===== config.mk =====
export PLATFORM = asap7
export DESIGN_NAME = pipe_control
export DESIGN_NICKNAME = d
export VERILOG_FILES = /design/src/rtl/pipe_control.sv
export SDC_FILE = /design/constraint.sdc
export NUM_CORES = 1
export LEC_CHECK = 0
export BUFFER_PORTS_ARGS = -buffer_cell BUFx2_ASAP7_75t_R
export CELL_PAD_IN_SITES_DETAIL_PLACEMENT = 0
export CELL_PAD_IN_SITES_GLOBAL_PLACEMENT = 1
export CORE_MARGIN = 2
export CORE_UTILIZATION = 40
export CORNER = TC
export DETAILED_ROUTE_END_ITERATION = 6
export PLACE_DENSITY = 0.85
export SLEW_MARGIN = 40
export SYNTH_ARGS = -nofsm -noshare
export SYNTH_HDL_FRONTEND = slang
export SYNTH_SLANG_ARGS = --single-unit

===== constraint.sdc =====
# times in ps, capacitances in fF
create_clock -name clk -period 340 [get_ports clk]
set_clock_uncertainty 5 [all_clocks]
set_input_delay 51 -clock clk [delete_from_list [all_inputs] [get_ports clk]]
set_output_delay 51 -clock clk [all_outputs]
set_load 2 [all_outputs]

===== src/rtl/pipe_control.sv =====
// Decode and hazard control for a three-stage EX/MEM/WB pipeline. Generates per-stage control
// words and stalls on load-use and multiplier-occupancy hazards.
module pipe_control #(
  parameter int unsigned REG_ADDR_W = 5,
  parameter int unsigned MUL_LAT    = 2,
  parameter int unsigned CNT_W      = 8,
  localparam int unsigned CW        = 9 + 3 * REG_ADDR_W
) (
  input  logic             clk,
  input  logic             rst,
  input  logic             instr_valid,
  input  logic [31:0]      instruction,
  output logic             instr_ready,
  output logic [CW-1:0]    ctrl_ex,
  output logic             valid_ex,
  output logic [CW-1:0]    ctrl_mem,
  output logic             valid_mem,
  output logic [CW-1:0]    ctrl_wb,
  output logic             valid_wb,
  output logic             illegal,
  output logic [CNT_W-1:0] illegal_cnt
);

  localparam int unsigned A      = REG_ADDR_W;
  localparam int unsigned BUSY_W = (MUL_LAT > 1) ? $clog2(MUL_LAT) : 1;
  localparam int unsigned RW_B   = CW - 1;
  localparam int unsigned MWB_B  = 3 * A + 2;

  logic [5:0]        w_opcode;
  logic [4:0]        w_shamt;
  logic [5:0]        w_funct;
  logic [A-1:0]      w_rs, w_rt, w_rd_field, w_rd;
  logic              w_rw, w_eo, w_mai, w_mao, w_mwb, w_wr, w_hab;
  logic [1:0]        w_alu;
  logic              w_legal, w_is_mul, w_rtype, w_sw;
  logic [CW-1:0]     w_word;
  logic              w_load_use, w_mul_haz, w_stall, w_accept;

  logic [CW-1:0]     r_ctrl_ex, r_ctrl_mem, r_ctrl_wb;
  logic              r_valid_ex, r_valid_mem, r_valid_wb;
  logic              r_illegal;
  logic [CNT_W-1:0]  r_illegal_cnt;
  logic [BUSY_W-1:0] r_mul_busy;

  assign w_opcode   = instruction[31:26];
  assign w_shamt    = instruction[10:6];
  assign w_funct    = instruction[5:0];
  assign w_rs       = A'(instruction[25:21]);
  assign w_rt       = A'(instruction[20:16]);
  assign w_rd_field = A'(instruction[15:11]);
  assign w_rtype    = (w_opcode == 6'd7) && (w_shamt == 5'd10);
  assign w_sw       = (w_opcode == 6'd9);

  always_comb begin
    w_rw     = 1'b0;
    w_alu    = 2'd0;
    w_eo     = 1'b0;
    w_mai    = 1'b0;
    w_mao    = 1'b0;
    w_mwb    = 1'b0;
    w_wr     = 1'b0;
    w_hab    = 1'b0;
    w_rd     = '0;
    w_legal  = 1'b0;
    w_is_mul = 1'b0;
    case (w_opcode)
      6'd8: begin
        w_legal = 1'b1;
        w_rw    = 1'b1;
        w_eo    = 1'b1;
        w_mai   = 1'b1;
        w_mao   = 1'b1;
        w_mwb   = 1'b1;
        w_rd    = w_rt;
      end
      6'd9: begin
        w_legal = 1'b1;
        w_eo    = 1'b1;
        w_mai   = 1'b1;
        w_mao   = 1'b1;
        w_mwb   = 1'b1;
        w_wr    = 1'b1;
      end
      6'd7: begin
        if (w_rtype) begin
          case (w_funct)
            6'd32, 6'd34, 6'd36, 6'd37: begin
              w_legal = 1'b1;
              w_rw    = 1'b1;
              w_mao   = 1'b1;
              w_rd    = w_rd_field;
              w_alu   = (w_funct == 6'd32) ? 2'd0 :
                        (w_funct == 6'd34) ? 2'd1 :
                        (w_funct == 6'd36) ? 2'd2 : 2'd3;
            end
            6'd50: begin
              w_legal  = 1'b1;
              w_is_mul = 1'b1;
              w_rw     = 1'b1;
              w_hab    = 1'b1;
              w_rd     = w_rd_field;
            end
            default: ;
          endcase
        end
      end
      default: ;
    endcase
  end

  assign w_word = {w_rw, w_alu, w_eo, w_mai, w_mao, w_mwb, w_wr, w_hab, w_rs, w_rt, w_rd};

  // Only a load (MUX_WB && RW) in EX can produce a value not yet available to the next decode
  assign w_load_use = r_valid_ex && r_ctrl_ex[MWB_B] && r_ctrl_ex[RW_B] &&
                      (r_ctrl_ex[A-1:0] != '0) &&
                      ((r_ctrl_ex[A-1:0] == w_rs) ||
                       ((r_ctrl_ex[A-1:0] == w_rt) && (w_rtype || w_sw)));
  assign w_mul_haz  = w_is_mul && (r_mul_busy != '0);
  assign w_stall    = instr_valid && (w_load_use || w_mul_haz);
  assign w_accept   = instr_valid && !w_stall;

  always_ff @(posedge clk or posedge rst) begin
    if (rst) begin
      r_ctrl_ex   <= '0;
      r_ctrl_mem  <= '0;
      r_ctrl_wb   <= '0;
      r_valid_ex  <= 1'b0;
      r_valid_mem <= 1'b0;
      r_valid_wb  <= 1'b0;
    end else begin
      r_ctrl_wb   <= r_ctrl_mem;
      r_valid_wb  <= r_valid_mem;
      r_ctrl_mem  <= r_ctrl_ex;
      r_valid_mem <= r_valid_ex;
      if (w_accept && w_legal) begin
        r_ctrl_ex  <= w_word;
        r_valid_ex <= 1'b1;
      end else begin
        r_ctrl_ex  <= '0;
        r_valid_ex <= 1'b0;
      end
    end
  end

  always_ff @(posedge clk or posedge rst) begin
    if (rst) begin
      r_illegal     <= 1'b0;
      r_illegal_cnt <= '0;
      r_mul_busy    <= '0;
    end else begin
      r_illegal <= w_accept && !w_legal;
      if (w_accept && !w_legal && (r_illegal_cnt != '1)) begin
        r_illegal_cnt <= r_illegal_cnt + CNT_W'(1);
      end
      if (w_accept && w_is_mul) begin
        r_mul_busy <= BUSY_W'(MUL_LAT - 1);
      end else if (r_mul_busy != '0) begin
        r_mul_busy <= r_mul_busy - BUSY_W'(1);
      end
    end
  end

  assign instr_ready = !w_stall;
  assign ctrl_ex     = r_ctrl_ex;
  assign valid_ex    = r_valid_ex;
  assign ctrl_mem    = r_ctrl_mem;
  assign valid_mem   = r_valid_mem;
  assign ctrl_wb     = r_ctrl_wb;
  assign valid_wb    = r_valid_wb;
  assign illegal     = r_illegal;
  assign illegal_cnt = r_illegal_cnt;

endmodule


==> results.tsv, run 1 <==
stage	metric	value	unit
synthesis	register bit total from synthesis	78	
worst_setup_path	sort of element at the start of the critical path	flip-flop	
global_route	largest net degree at the start of global routing	79	
power_and_ir_drop	cell leakage power	43.4	nW
power_and_ir_drop	net switching power of the design	0.163	mW
drt	DRT iter0 DRCs	60	
clock_tree	clock latency reported for the late side of the worst-skew pair	66	ps
worst_setup_path	Worst path slowest cell	DFFASRHQNx1_ASAP7_75t_R	
worst_setup_path	CP peak stage delay	71	ps
die	height of the chip	14.7	µm
power_and_ir_drop	share of total power in the clock network	35.5	%
timing	slew at the pin closest to its max-slew limit	163	ps
synthesis	count of distinct cell types in the synthesized netlist	32	
layout	top library cells by usage in the layout, fill and taps aside	BUFx2_ASAP7_75t_R (138), INVx1_ASAP7_75t_R (88), DFFASRHQNx1_ASAP7_75t_R (78), TIEHIx1_ASAP7_75t_R (78), XNOR2x2_ASAP7_75t_R (14)	
drt	drt pass-1 iters	3	
synthesis	sequential fraction of the synthesis area	65.0	%
synthesis	cells taking the most area after synthesis	DFFASRHQNx1_ASAP7_75t_R (65%), INVx1_ASAP7_75t_R (8.6%), XNOR2x2_ASAP7_75t_R (4.9%), AND3x2_ASAP7_75t_R (2.7%), AND2x4_ASAP7_75t_R (2.6%)	
clock_tree	H-tree level count	3	
global_route	wire length of the first global-routing pass	1.56	mm
clock_tree	count of clock tree sinks	78	
power_and_ir_drop	combinational fraction of design power	21.6	%
synthesis	Synth async-reset ratio	100	%
synthesis	area leader, netlist	DFFASRHQNx1_ASAP7_75t_R	
drt	DRC violation count after routing	0	
timing	Final Hold Vio Count	0	
clock_tree	TritonCTS clock tree	done	
placement	number of placed instances with taps included	534	
layout	antenna diode count	0	
drt	final wirelength	991	µm
placement	worst slack, placed	2.96	ps
timing	final-layout worst hold slack	0.673	ps
timing	unrepaired setup endpoints after global routing	yes	
placement	IO buf count	119	
timing	post-route minimum period	370	ps
power_and_ir_drop	Reg power frac	42.9	%
worst_setup_path	CP max FO	3	
timing	Final period util	109	%
worst_setup_path	Req. time, crit path	284	ps
worst_setup_path	crit path DAT	314	ps
die	chip width	14.7	µm
power_and_ir_drop	maximum VDD drop	2.87	mV
synthesis	proportion of netlist area held by the largest area contributor	65.0	%
layout	number of standard cells in the layout, taps in and fillers out	568	
global_route	GRT Residual Overflow	0	
layout	Final Util	57.1	%
timing	final number of max-transition violations	0	
worst_setup_path	Worst Setup End Kind	output port	
job	number of max-capacitance violations reported	0	
timing	final total negative setup slack	-30.3	ps
min_path	worst hold-check path type	in2async	
drt	routed vias/inst	5.29	
clock_tree	total clock buffers created by CTS	9	
layout	leading cell type in the layout, fill and taps excluded	BUFx2_ASAP7_75t_R	
synthesis	netlist area before placement	45.5	µm²
layout	Area Growth Syn to Fin	36.3	%
synthesis	number of warnings printed during yosys synthesis	1	
die	Initial Utilization	41.9	%
drt	average detailed-routed wire length per instance	1.74	µm
global_route	Tot GR Track Use	5.75	%
die	cell row count	38	
timing	post-layout worst setup margin	-30.3	ps
layout	fraction of layout cells with a size suffix above 1	41.9	%
global_route	number of global-route vias before repair	2988	
clock_tree	library cell used as clock root buffer	BUFx2_ASAP7_75t_R	
synthesis	average footprint of a synthesized cell	0.169	µm²
timing	remaining max-slew budget at the tightest pin	49.0	%
drt	detailed-route via count	3006	
outcome	status	finished, violations left	
layout	Final Net Count	522	
placement	GPL Wtd Cong	0.532	
die	count of pins on the block boundary	120	
power_and_ir_drop	cell area power density	7170	nW/µm²
synthesis	top_reg_cell synth	DFFASRHQNx1_ASAP7_75t_R	
drt	antenna viol nets, final	0	
clock_tree	clock transition at the register clock pins on the worst setup and hold paths after CTS	42	ps
worst_setup_path	startpoint-to-endpoint class of the critical path	reg2out	
placement	estimated wirelength of the detail-placed design	816	µm
worst_setup_path	ordered cell list for the critical path	BUFx3, XNOR2x2, OR5x1, AO21x1, AO21x1, BUFx3	
clock_tree	buffer depth of the longest clock path	2	
die	die area	215	µm²
timing	maximum clock frequency	2700	MHz
timing	final setup violating endpoints	1	
power_and_ir_drop	Sw Ratio	36.6	%
die	Core Footprint	109	µm²
power_and_ir_drop	internal power	0.282	mW
synthesis	number of cells produced by synthesis	270	
outcome	violated checks	negative setup slack	
state kept, by name, indices dropped and copies added (netlist names):
| name | count |
|---|---|
| illegal_cnt | 8 |
| valid_wb | 1 |
| valid_ex | 1 |
| ctrl_ex | 22 |
| ctrl_mem | 22 |
| illegal | 1 |
| valid_mem | 1 |
| ctrl_wb | 22 |
per-stage QoR:
stage,area (µm²),total power [mW]
after floorplan,48.9,0.262
after global placement,58.8,0.290
after detailed placement,58.8,0.292
after CTS,62.0,0.449
after global routing,62.0,0.464
final,62.0,0.445
power groups by stage:
stage | registers (mW) | logic [mW] | clock network, mW
finish | 0.191 | 0.0962 | 0.158
global route | 0.192 | 0.102 | 0.170
CTS | 0.191 | 0.0971 | 0.161
detailed placement | 0.197 | 0.0946 | 0
global placement | 0.197 | 0.0934 | 0
floorplan | 0.196 | 0.0665 | 0
layout make-up:
| class | count | area, µm² |
|---|---|---|
| inverter | 90 | 3.97 |
| timing repair buffer | 140 | 10.4 |
| clock inverter | 5 | 0.671 |
| tie | 78 | 3.41 |
| multi-input combinational | 90 | 10.7 |
| sequential | 78 | 29.6 |
| tap | 76 | 2.22 |
| clock buffer | 11 | 1.06 |
| fill | 573 | 46.6 |
logic make-up (layout without fill, tap and decap cells):
logic type | after synthesis | count (layout) | synth area share, %
compound gates | 21 | 21 | 5.32
xor+xnor | 15 | 15 | 5.32
buf+inv | 101 | 246 | 11.4
flops | 78 | 78 | 65.0
other cells | 1 | 78 | 0.0961
simple gates | 54 | 54 | 12.8
final timing paths:
kind                                  startpoint                     end  slack [ps]  depth (start not counted)
min in group clk                 instruction[12]    ctrl_ex[1]$_DFF_PP0_           7                          3
setup / recovery            ctrl_ex[1]$_DFF_PP0_             instr_ready         -30                          6
setup reg to reg            ctrl_ex[3]$_DFF_PP0_    ctrl_ex[9]$_DFF_PP0_          12                          7
hold reg to reg            ctrl_ex[21]$_DFF_PP0_  ctrl_mem[21]$_DFF_PP0_          37                          1
max in group asynchronous                    rst   ctrl_wb[21]$_DFF_PP0_         270                          3
hold / removal                               rst   ctrl_wb[16]$_DFF_PP0_         0.7                          3
critical path, delay by kind of cell (launching register included):
family | cells | cell delay (ps)
buf+inv | 2 | 45
simple gates | 1 | 52
flops | 1 | 71
xor+xnor | 1 | 34
compound gates | 2 | 44
Yosys cell counts, types with 2 or more instances:
master / n
OR4x1_ASAP7_75t_R: 7
INVx1_ASAP7_75t_R: 89
NAND2x1_ASAP7_75t_R: 2
AND4x1_ASAP7_75t_R: 2
AOI21x1_ASAP7_75t_R: 2
AND3x1_ASAP7_75t_R: 3
BUFx12f_ASAP7_75t_R: 2
AND2x2_ASAP7_75t_R: 2
DFFASRHQNx1_ASAP7_75t_R: 78
BUFx2_ASAP7_75t_R: 8
OA21x2_ASAP7_75t_R: 4
AND4x2_ASAP7_75t_R: 2
NOR2x1_ASAP7_75t_R: 5
AND2x4_ASAP7_75t_R: 8
AO21x1_ASAP7_75t_R: 4
OA211x2_ASAP7_75t_R: 3
OR3x1_ASAP7_75t_R: 3
AND3x2_ASAP7_75t_R: 12
XNOR2x2_ASAP7_75t_R: 14
AO32x1_ASAP7_75t_R: 5
OR5x1_ASAP7_75t_R: 4
per-layer routing:
| layer | track usage [%] | routed length, µm | up-vias |
|---|---|---|---|
| M1 | - | - | 1159 |
| M2 | 10.9 | 335 | 1580 |
| M3 | 11.9 | 486 | 191 |
| M4 | 2.54 | 96 | 76 |
| M5 | 2.90 | 72 | 0 |
| M6 | 0 | 0 | 0 |
| M7 | 0 | 0 | - |
repair_timing:
action,4_1_cts,5_1_grt
setup buffers,7,0
resized for setup,1,0
hold endpoints to repair,11,0
hold buffers,11,0
pin swaps,3,2
setup endpoints to repair,1,1
(Power assumes the default switching activity.)
==> run 2, diff against run 1 <==
--- a/config.mk
+++ b/config.mk
@@ -9,10 +9,10 @@
 export CELL_PAD_IN_SITES_DETAIL_PLACEMENT = 0
 export CELL_PAD_IN_SITES_GLOBAL_PLACEMENT = 1
 export CORE_MARGIN = 2
-export CORE_UTILIZATION = 40
+export CORE_UTILIZATION = 41
 export CORNER = TC
 export DETAILED_ROUTE_END_ITERATION = 6
-export PLACE_DENSITY = 0.85
+export PLACE_DENSITY = 0.87
 export SLEW_MARGIN = 40
 export SYNTH_ARGS = -nofsm -noshare
 export SYNTH_HDL_FRONTEND = slang
==> run 2 against run 1 <==
Effect of this change: the run still ends with negative setup slack unresolved; clock power up 3%; first-iteration DRC count up 42%; combinational power up 2%; power up 1.4%; sequential share of layout area down 0.25 points; highest routed layer unchanged.
==> results.tsv, run 2 (synthesis gave the netlist of run 1 again) <==
stage	metric	value	unit	change
worst_setup_path	family of cells with the greatest summed delay on the critical path	flip-flops		
timing	Final period util	110	%	+0.77 points
placement	GPL Wtd Cong	0.523		-1.7%
timing	unrepaired setup endpoints after global routing	yes		
drt	routed vias/inst	5.31		+0.37%
power_and_ir_drop	maximum VDD drop	2.62	mV	-8.7%
global_route	GRT Residual Overflow	0		unchanged
power_and_ir_drop	cell area power density	7240	nW/µm²	+0.86%
outcome	violated checks	negative setup slack		
clock_tree	clock transition at the register clock pins on the worst setup and hold paths after CTS	37	ps	-5 ps
timing	final number of max-transition violations	0		unchanged
timing	post-layout worst setup margin	-32.9	ps	-2.61 ps
job	number of max-capacitance violations reported	0		unchanged
layout	fill cell count	575		+0.35%
clock_tree	clock latency reported for the late side of the worst-skew pair	68	ps	+2 ps
clock_tree	H-tree level count	3		unchanged
worst_setup_path	CP max FO	3		unchanged
global_route	wire length of the first global-routing pass	1.52	mm	-2.4%
drt	drt pass-1 iters	3		unchanged
worst_setup_path	Worst Setup End Kind	output port		
timing	final setup violating endpoints	1		unchanged
die	Initial Utilization	42.3	%	+0.43 points
timing	remaining max-slew budget at the tightest pin	48.9	%	-0.13 points
layout	Area Growth Syn to Fin	37.0	%	
worst_setup_path	sort of element at the start of the critical path	flip-flop		
worst_setup_path	ordered cell list for the critical path	BUFx3, XNOR2x2, OR5x1, AO21x1, AO21x1, BUFx3		
worst_setup_path	Worst path slowest cell	DFFASRHQNx1_ASAP7_75t_R		
timing	post-route minimum period	373	ps	+2.61 ps
drt	DRT iter0 DRCs	85		+42%
placement	number of placed instances with taps included	534		unchanged
layout	leading cell type in the layout, fill and taps excluded	BUFx2_ASAP7_75t_R		
layout	antenna diode count	0		unchanged
layout	Final Net Count	529		+1.3%
die	Core Footprint	107	µm²	-1.0%
die	chip width	14.5	µm	-0.89%
timing	maximum clock frequency	2680	MHz	-0.70%
layout	number of standard cells in the layout, taps in and fillers out	574		+1.1%
timing	final-layout worst hold slack	8.73	ps	+8.05 ps
drt	DRC violation count after routing	0		unchanged
drt	average detailed-routed wire length per instance	1.70	µm	-2.5%
outcome	status	finished, violations left		
clock_tree	buffer depth of the longest clock path	2		unchanged
placement	IO buf count	119		unchanged
clock_tree	count of clock tree sinks	78		unchanged
worst_setup_path	buffer and inverter count on the worst path	2		unchanged
placement	estimated wirelength of the detail-placed design	792	µm	-2.9%
drt	final wirelength	976	µm	-1.5%
worst_setup_path	CP peak stage delay	68	ps	-3 ps
clock_tree	TritonCTS clock tree	done		
clock_tree	library cell used as clock root buffer	BUFx2_ASAP7_75t_R		
die	count of pins on the block boundary	120		unchanged
timing	slew at the pin closest to its max-slew limit	163	ps	+0.404 ps
layout	fraction of layout cells with a size suffix above 1	42.6	%	+0.70 points
global_route	largest net degree at the start of global routing	79		unchanged
worst_setup_path	crit path DAT	317	ps	+3 ps
power_and_ir_drop	Pwr Total	0.451	mW	+1.4%
worst_setup_path	Req. time, crit path	284	ps	about the same
min_path	worst hold-check path type	in2reg		
global_route	Tot GR Track Use	5.73	%	-0.014 points
layout	top library cells by usage in the layout, fill and taps aside	BUFx2_ASAP7_75t_R (146), INVx1_ASAP7_75t_R (88), DFFASRHQNx1_ASAP7_75t_R (78), TIEHIx1_ASAP7_75t_R (78), XNOR2x2_ASAP7_75t_R (14)		
global_route	number of global-route vias before repair	2871		-3.9%
drt	antenna viol nets, final	0		unchanged
power_and_ir_drop	cell leakage power	43.9	nW	+1.0%
worst_setup_path	startpoint-to-endpoint class of the critical path	reg2out		
die	height of the chip	14.5	µm	-0.89%
die	cell row count	38		unchanged
timing	Final Hold Vio Count	0		unchanged
placement	worst slack, placed	3.44	ps	+0.480 ps
clock_tree	total clock buffers created by CTS	9		unchanged
drt	detailed-route via count	3049		+1.4%
die	die area	211	µm²	-1.8%
-- run 2: cell count changes in the layout (fill, tap and decap cells not counted), sizes merged --
| cell | change |
|---|---|
| CKINVDC | -1 |
| INV | -1 |
| BUF | +8 |
-- run 2: per-layer routing --
metal / vias up / routed length, µm / track usage, %
M1: 1172 / - / -
M2: 1583 / 320 / 10.6
M3: 222 / 476 / 11.3
M4: 72 / 117 / 3.55
M5: 0 / 62 / 2.70
M6: 0 / 0 / 0
M7: - / 0 / 0
-- run 2: worst register-to-register path: stages (launching register included) --
cell and delay, ps:
DFFASRHQNx1_ASAP7_75t_R 69, BUFx3_ASAP7_75t_R 25, XNOR2x2_ASAP7_75t_R 34, OR5x1_ASAP7_75t_R 53, OA211x2_ASAP7_75t_R 37, AND2x4_ASAP7_75t_R 28
BUFx3_ASAP7_75t_R 40, AND2x4_ASAP7_75t_R 32
-- run 2: cell type report --
type / count / area, µm² / share of cell area, %
sequential: 78 / 29.6 / 47.4
timing repair buffer: 147 / 10.9 / 17.5
multi-input combinational: 90 / 10.7 / 17.1
inverter: 90 / 3.97 / 6.36
tie: 78 / 3.41 / 5.47
tap: 76 / 2.22 / 3.56
clock buffer: 12 / 1.27 / 2.04
clock inverter: 3 / 0.292 / 0.468
-- run 2: path summary, 6_finish.rpt --
kind	from	to	slack (ps)	depth (start not counted)
worst max register to register	ctrl_ex[1]$_DFF_PP0_	ctrl_ex[4]$_DFF_PP0_	13	7
worst min register to register	ctrl_ex[22]$_DFF_PP0_	ctrl_mem[22]$_DFF_PP0_	36	1
worst max-delay path	ctrl_ex[2]$_DFF_PP0_	instr_ready	-33	6
max in group asynchronous	rst	ctrl_ex[0]$_DFF_PP0_	254	4
min in group asynchronous	rst	ctrl_wb[21]$_DFF_PP0_	17	4
worst min-delay path	instruction[1]	ctrl_ex[21]$_DFF_PP0_	9	2
-- run 2: through the flow --
step	setup TNS, ps	instance area (µm²)	util (%)
after floorplan	0	48.9	-
after CTS	-33.2	61.7	57.4
after global routing	-49.5	62.3	58.0
after global placement	0	58.8	54.7
after detailed placement	0	58.8	54.7
final	-32.9	62.3	58.0
-- run 2: what timing repair did --
action / CTS / global route
gates resized for setup: 1 / 0
setup endpoints to repair: 1 / 1
setup buffers: 6 / 0
pin swaps: 4 / 1
hold buffers: 11 / 8
hold endpoints to repair: 11 / 8
-- run 2: power by group --
part / switching (mW) / total (mW) / internal (mW) / leakage (nW)
registers: 0.0126 / 0.191 / 0.178 / 11.4
logic: 0.0522 / 0.0980 / 0.0458 / 30.6
clock network: 0.0939 / 0.162 / 0.0682 / 1.89
total: 0.159 / 0.451 / 0.292 / 43.9
==> run 3, diff against run 2 <==
--- a/config.mk
+++ b/config.mk
@@ -13,6 +13,7 @@
 export CORNER = TC
 export DETAILED_ROUTE_END_ITERATION = 6
 export PLACE_DENSITY = 0.87
+export REMOVE_ABC_BUFFERS = 1
 export SLEW_MARGIN = 40
 export SYNTH_ARGS = -nofsm -noshare
 export SYNTH_HDL_FRONTEND = slang
==> run 3 against run 2 <==
Effect of this change: the run still ends with negative setup slack unresolved; final area increased by 0.26%; critical path depth unchanged; clock power decreased by 8%; register-to-register slack about the same; power decreased by 2.9%; global-route usage increased by 0.18 points; core utilization increased by 0.15 points; fmax decreased by 0.29%; highest routed layer unchanged.
==> results.tsv, run 3 (synthesis gave the netlist of run 1 again) <==
stage	metric	value	unit	change
outcome	status	finished, violations left		
outcome	violated checks	negative setup slack		
layout	top library cells by usage in the layout, fill and taps aside	BUFx2_ASAP7_75t_R (148), INVx1_ASAP7_75t_R (88), DFFASRHQNx1_ASAP7_75t_R (78), TIEHIx1_ASAP7_75t_R (78), XNOR2x2_ASAP7_75t_R (14)		
worst_setup_path	CP max FO	3		unchanged
worst_setup_path	Req. time, crit path	284	ps	about the same
clock_tree	buffer depth of the longest clock path	2		unchanged
timing	maximum clock frequency	2670	MHz	-0.29%
die	Core Footprint	107	µm²	unchanged
drt	drt pass-1 iters	4		+1
drt	DRC violation count after routing	0		unchanged
layout	fraction of layout cells with a size suffix above 1	43.1	%	+0.57 points
power_and_ir_drop	internal power	0.273	mW	-6.6%
drt	antenna viol nets, final	0		unchanged
power_and_ir_drop	Sw Ratio	37.7	%	+2.5 points
job	number of max-capacitance violations reported	0		unchanged
worst_setup_path	crit path DAT	318	ps	about the same
layout	Area Growth Syn to Fin	37.3	%	
timing	slew at the pin closest to its max-slew limit	141	ps	-22.9 ps
timing	Final period util	110	%	+0.32 points
timing	unrepaired setup endpoints after global routing	yes		
drt	DRT iter0 DRCs	64		-25%
power_and_ir_drop	Reg power frac	43.6	%	+1.3 points
worst_setup_path	startpoint-to-endpoint class of the critical path	reg2out		
timing	Final Hold Vio Count	0		unchanged
die	die area	211	µm²	unchanged
power_and_ir_drop	cell leakage power	44.0	nW	+0.26%
clock_tree	TritonCTS clock tree	done		
drt	routed vias/inst	5.34		+0.60%
global_route	wire length of the first global-routing pass	1.57	mm	+3.6%
worst_setup_path	Worst Setup End Kind	output port		
clock_tree	clock latency reported for the late side of the worst-skew pair	66	ps	-2 ps
clock_tree	count of clock tree sinks	78		unchanged
placement	GPL Wtd Cong	0.552		+5.6%
die	height of the chip	14.5	µm	unchanged
timing	remaining max-slew budget at the tightest pin	56.1	%	+7.2 points
clock_tree	library cell used as clock root buffer	BUFx2_ASAP7_75t_R		
die	cell row count	38		unchanged
timing	final-layout worst hold slack	7.32	ps	-1.41 ps
clock_tree	H-tree level count	3		unchanged
layout	leading cell type in the layout, fill and taps excluded	BUFx2_ASAP7_75t_R		
worst_setup_path	worst reg2reg endpoint	ctrl_ex[10]$_DFF_PP0_		
worst_setup_path	worst flop-to-flop path startpoint	ctrl_ex[1]$_DFF_PP0_		
drt	detailed-route via count	3094		+1.5%
timing	final setup violating endpoints	1		unchanged
global_route	Tot GR Track Use	5.91	%	+0.18 points
die	chip width	14.5	µm	unchanged
power_and_ir_drop	combinational fraction of design power	22.4	%	+0.7 points
placement	IO buf count	119		unchanged
power_and_ir_drop	share of total power in the clock network	33.9	%	-2.1 points
worst_setup_path	Setup crit end	instr_ready		
placement	estimated wirelength of the detail-placed design	807	µm	+1.9%
drt	average detailed-routed wire length per instance	1.74	µm	+2.2%
power_and_ir_drop	Pwr Total	0.438	mW	-2.9%
worst_setup_path	launching element of the worst setup path	ctrl_ex[1]$_DFF_PP0_		
timing	final number of max-transition violations	0		unchanged
timing	post-layout worst setup margin	-34.0	ps	-1.09 ps
power_and_ir_drop	maximum VDD drop	2.53	mV	-3.5%
global_route	GRT Residual Overflow	0		unchanged
timing	post-route minimum period	374	ps	+1.09 ps
layout	multi-input combinational cell area	10.7	µm²	unchanged
worst_setup_path	cells on worst reg2reg path	7		unchanged
layout	Sequential cell area	29.6	µm²	unchanged
power_and_ir_drop	net switching power of the design	0.165	mW	+4.1%
drt	final wirelength	1.01	mm	+3.1%
clock_tree	clock transition at the register clock pins on the worst setup and hold paths after CTS	42	ps	+5 ps
layout	fill cell count	561		-2.4%
worst_setup_path	sort of element at the start of the critical path	flip-flop		
worst_setup_path	register-to-register setup slack	11	ps	about the same
clock_tree	total clock buffers created by CTS	9		unchanged
global_route	largest net degree at the start of global routing	79		unchanged
die	count of pins on the block boundary	120		unchanged
die	Initial Utilization	42.3	%	unchanged
layout	antenna diode count	0		unchanged
layout	Final Net Count	533		+0.76%
global_route	number of global-route vias before repair	3021		+5.2%
power_and_ir_drop	cell area power density	7010	nW/µm²	-3.1%
min_path	worst hold-check path type	in2reg		
run 3: through the flow:
step | instance area, µm² | utilization (%) | setup TNS, ps | setup WS, ps | std cells
floorplan | 47.6 | - | 0 | 17.0 | 336
global placement | 58.9 | 54.8 | 0 | 8.31 | 535
detailed placement | 58.9 | 54.8 | 0 | 1.23 | 535
CTS | 61.8 | 57.5 | -37.9 | -37.9 | 569
global route | 62.5 | 58.1 | -50.2 | -50.2 | 579
finish | 62.5 | 58.1 | -34.0 | -34.0 | 579
run 3: power by group through the flow:
stage | clock network [mW] | registers (mW) | logic, mW
3_3_place_gp | 0 | 0.197 | 0.0932
3_5_place_dp | 0 | 0.197 | 0.0945
6_report | 0.149 | 0.191 | 0.0982
5_1_grt | 0.162 | 0.192 | 0.105
2_1_floorplan | 0 | 0.196 | 0.0639
4_1_cts | 0.151 | 0.191 | 0.0970
run 3: layout make-up:
| class | instances | share of cell area [%] |
|---|---|---|
| Tap cell | 76 | 3.55 |
| Sequential cell | 78 | 47.3 |
| Multi-Input combinational cell | 90 | 17.1 |
| Timing Repair Buffer | 151 | 18.0 |
| Clock inverter | 6 | 0.863 |
| Inverter | 90 | 6.35 |
| Tie cell | 78 | 5.46 |
| Clock buffer | 10 | 1.38 |
run 3: worst min-delay path by stage:
stage                                startpoint               endpoint  slack, ps  cells past startpoint
after detailed placement   ctrl_ex[9]$_DFF_PP0_  ctrl_mem[9]$_DFF_PP0_         44                      1
after global routing            instruction[26]  ctrl_ex[16]$_DFF_PP0_        0.3                      3
after global placement    ctrl_mem[8]$_DFF_PP0_   ctrl_wb[8]$_DFF_PP0_         44                      1
after floorplan                 instruction[16]   ctrl_ex[5]$_DFF_PP0_         48                      1
after CTS                       instruction[11]   ctrl_ex[0]$_DFF_PP0_          3                      3
final                           instruction[13]   ctrl_ex[2]$_DFF_PP0_          7                      3
run 3: repair_timing:
| item | CTS | global route |
|---|---|---|
| gates resized for setup | 1 | 0 |
| endpoints found under the setup margin | 1 | 1 |
| hold buffers | 11 | 10 |
| endpoints found under the hold margin | 11 | 12 |
| pin swaps | 4 | 0 |
| setup buffers | 7 | 0 |
run 3: critical path, cell delays in order (launching register included):
cell and delay [ps]:
DFFASRHQNx1_ASAP7_75t_R 72, XNOR2x2_ASAP7_75t_R 39, OR5x1_ASAP7_75t_R 53, AO21x1_ASAP7_75t_R 26, AO21x1_ASAP7_75t_R 21, AO21x1_ASAP7_75t_R 21
BUFx3_ASAP7_75t_R 20
run 3: routing by layer:
layer / track usage [%] / up-vias / wire length [µm]
M5: 3.92 / 0 / 90
M7: 0 / - / 0
M1: - / 1181 / -
M4: 2.81 / 69 / 95
M3: 11.2 / 191 / 469
M2: 11.3 / 1653 / 351
M6: 0 / 0 / 0
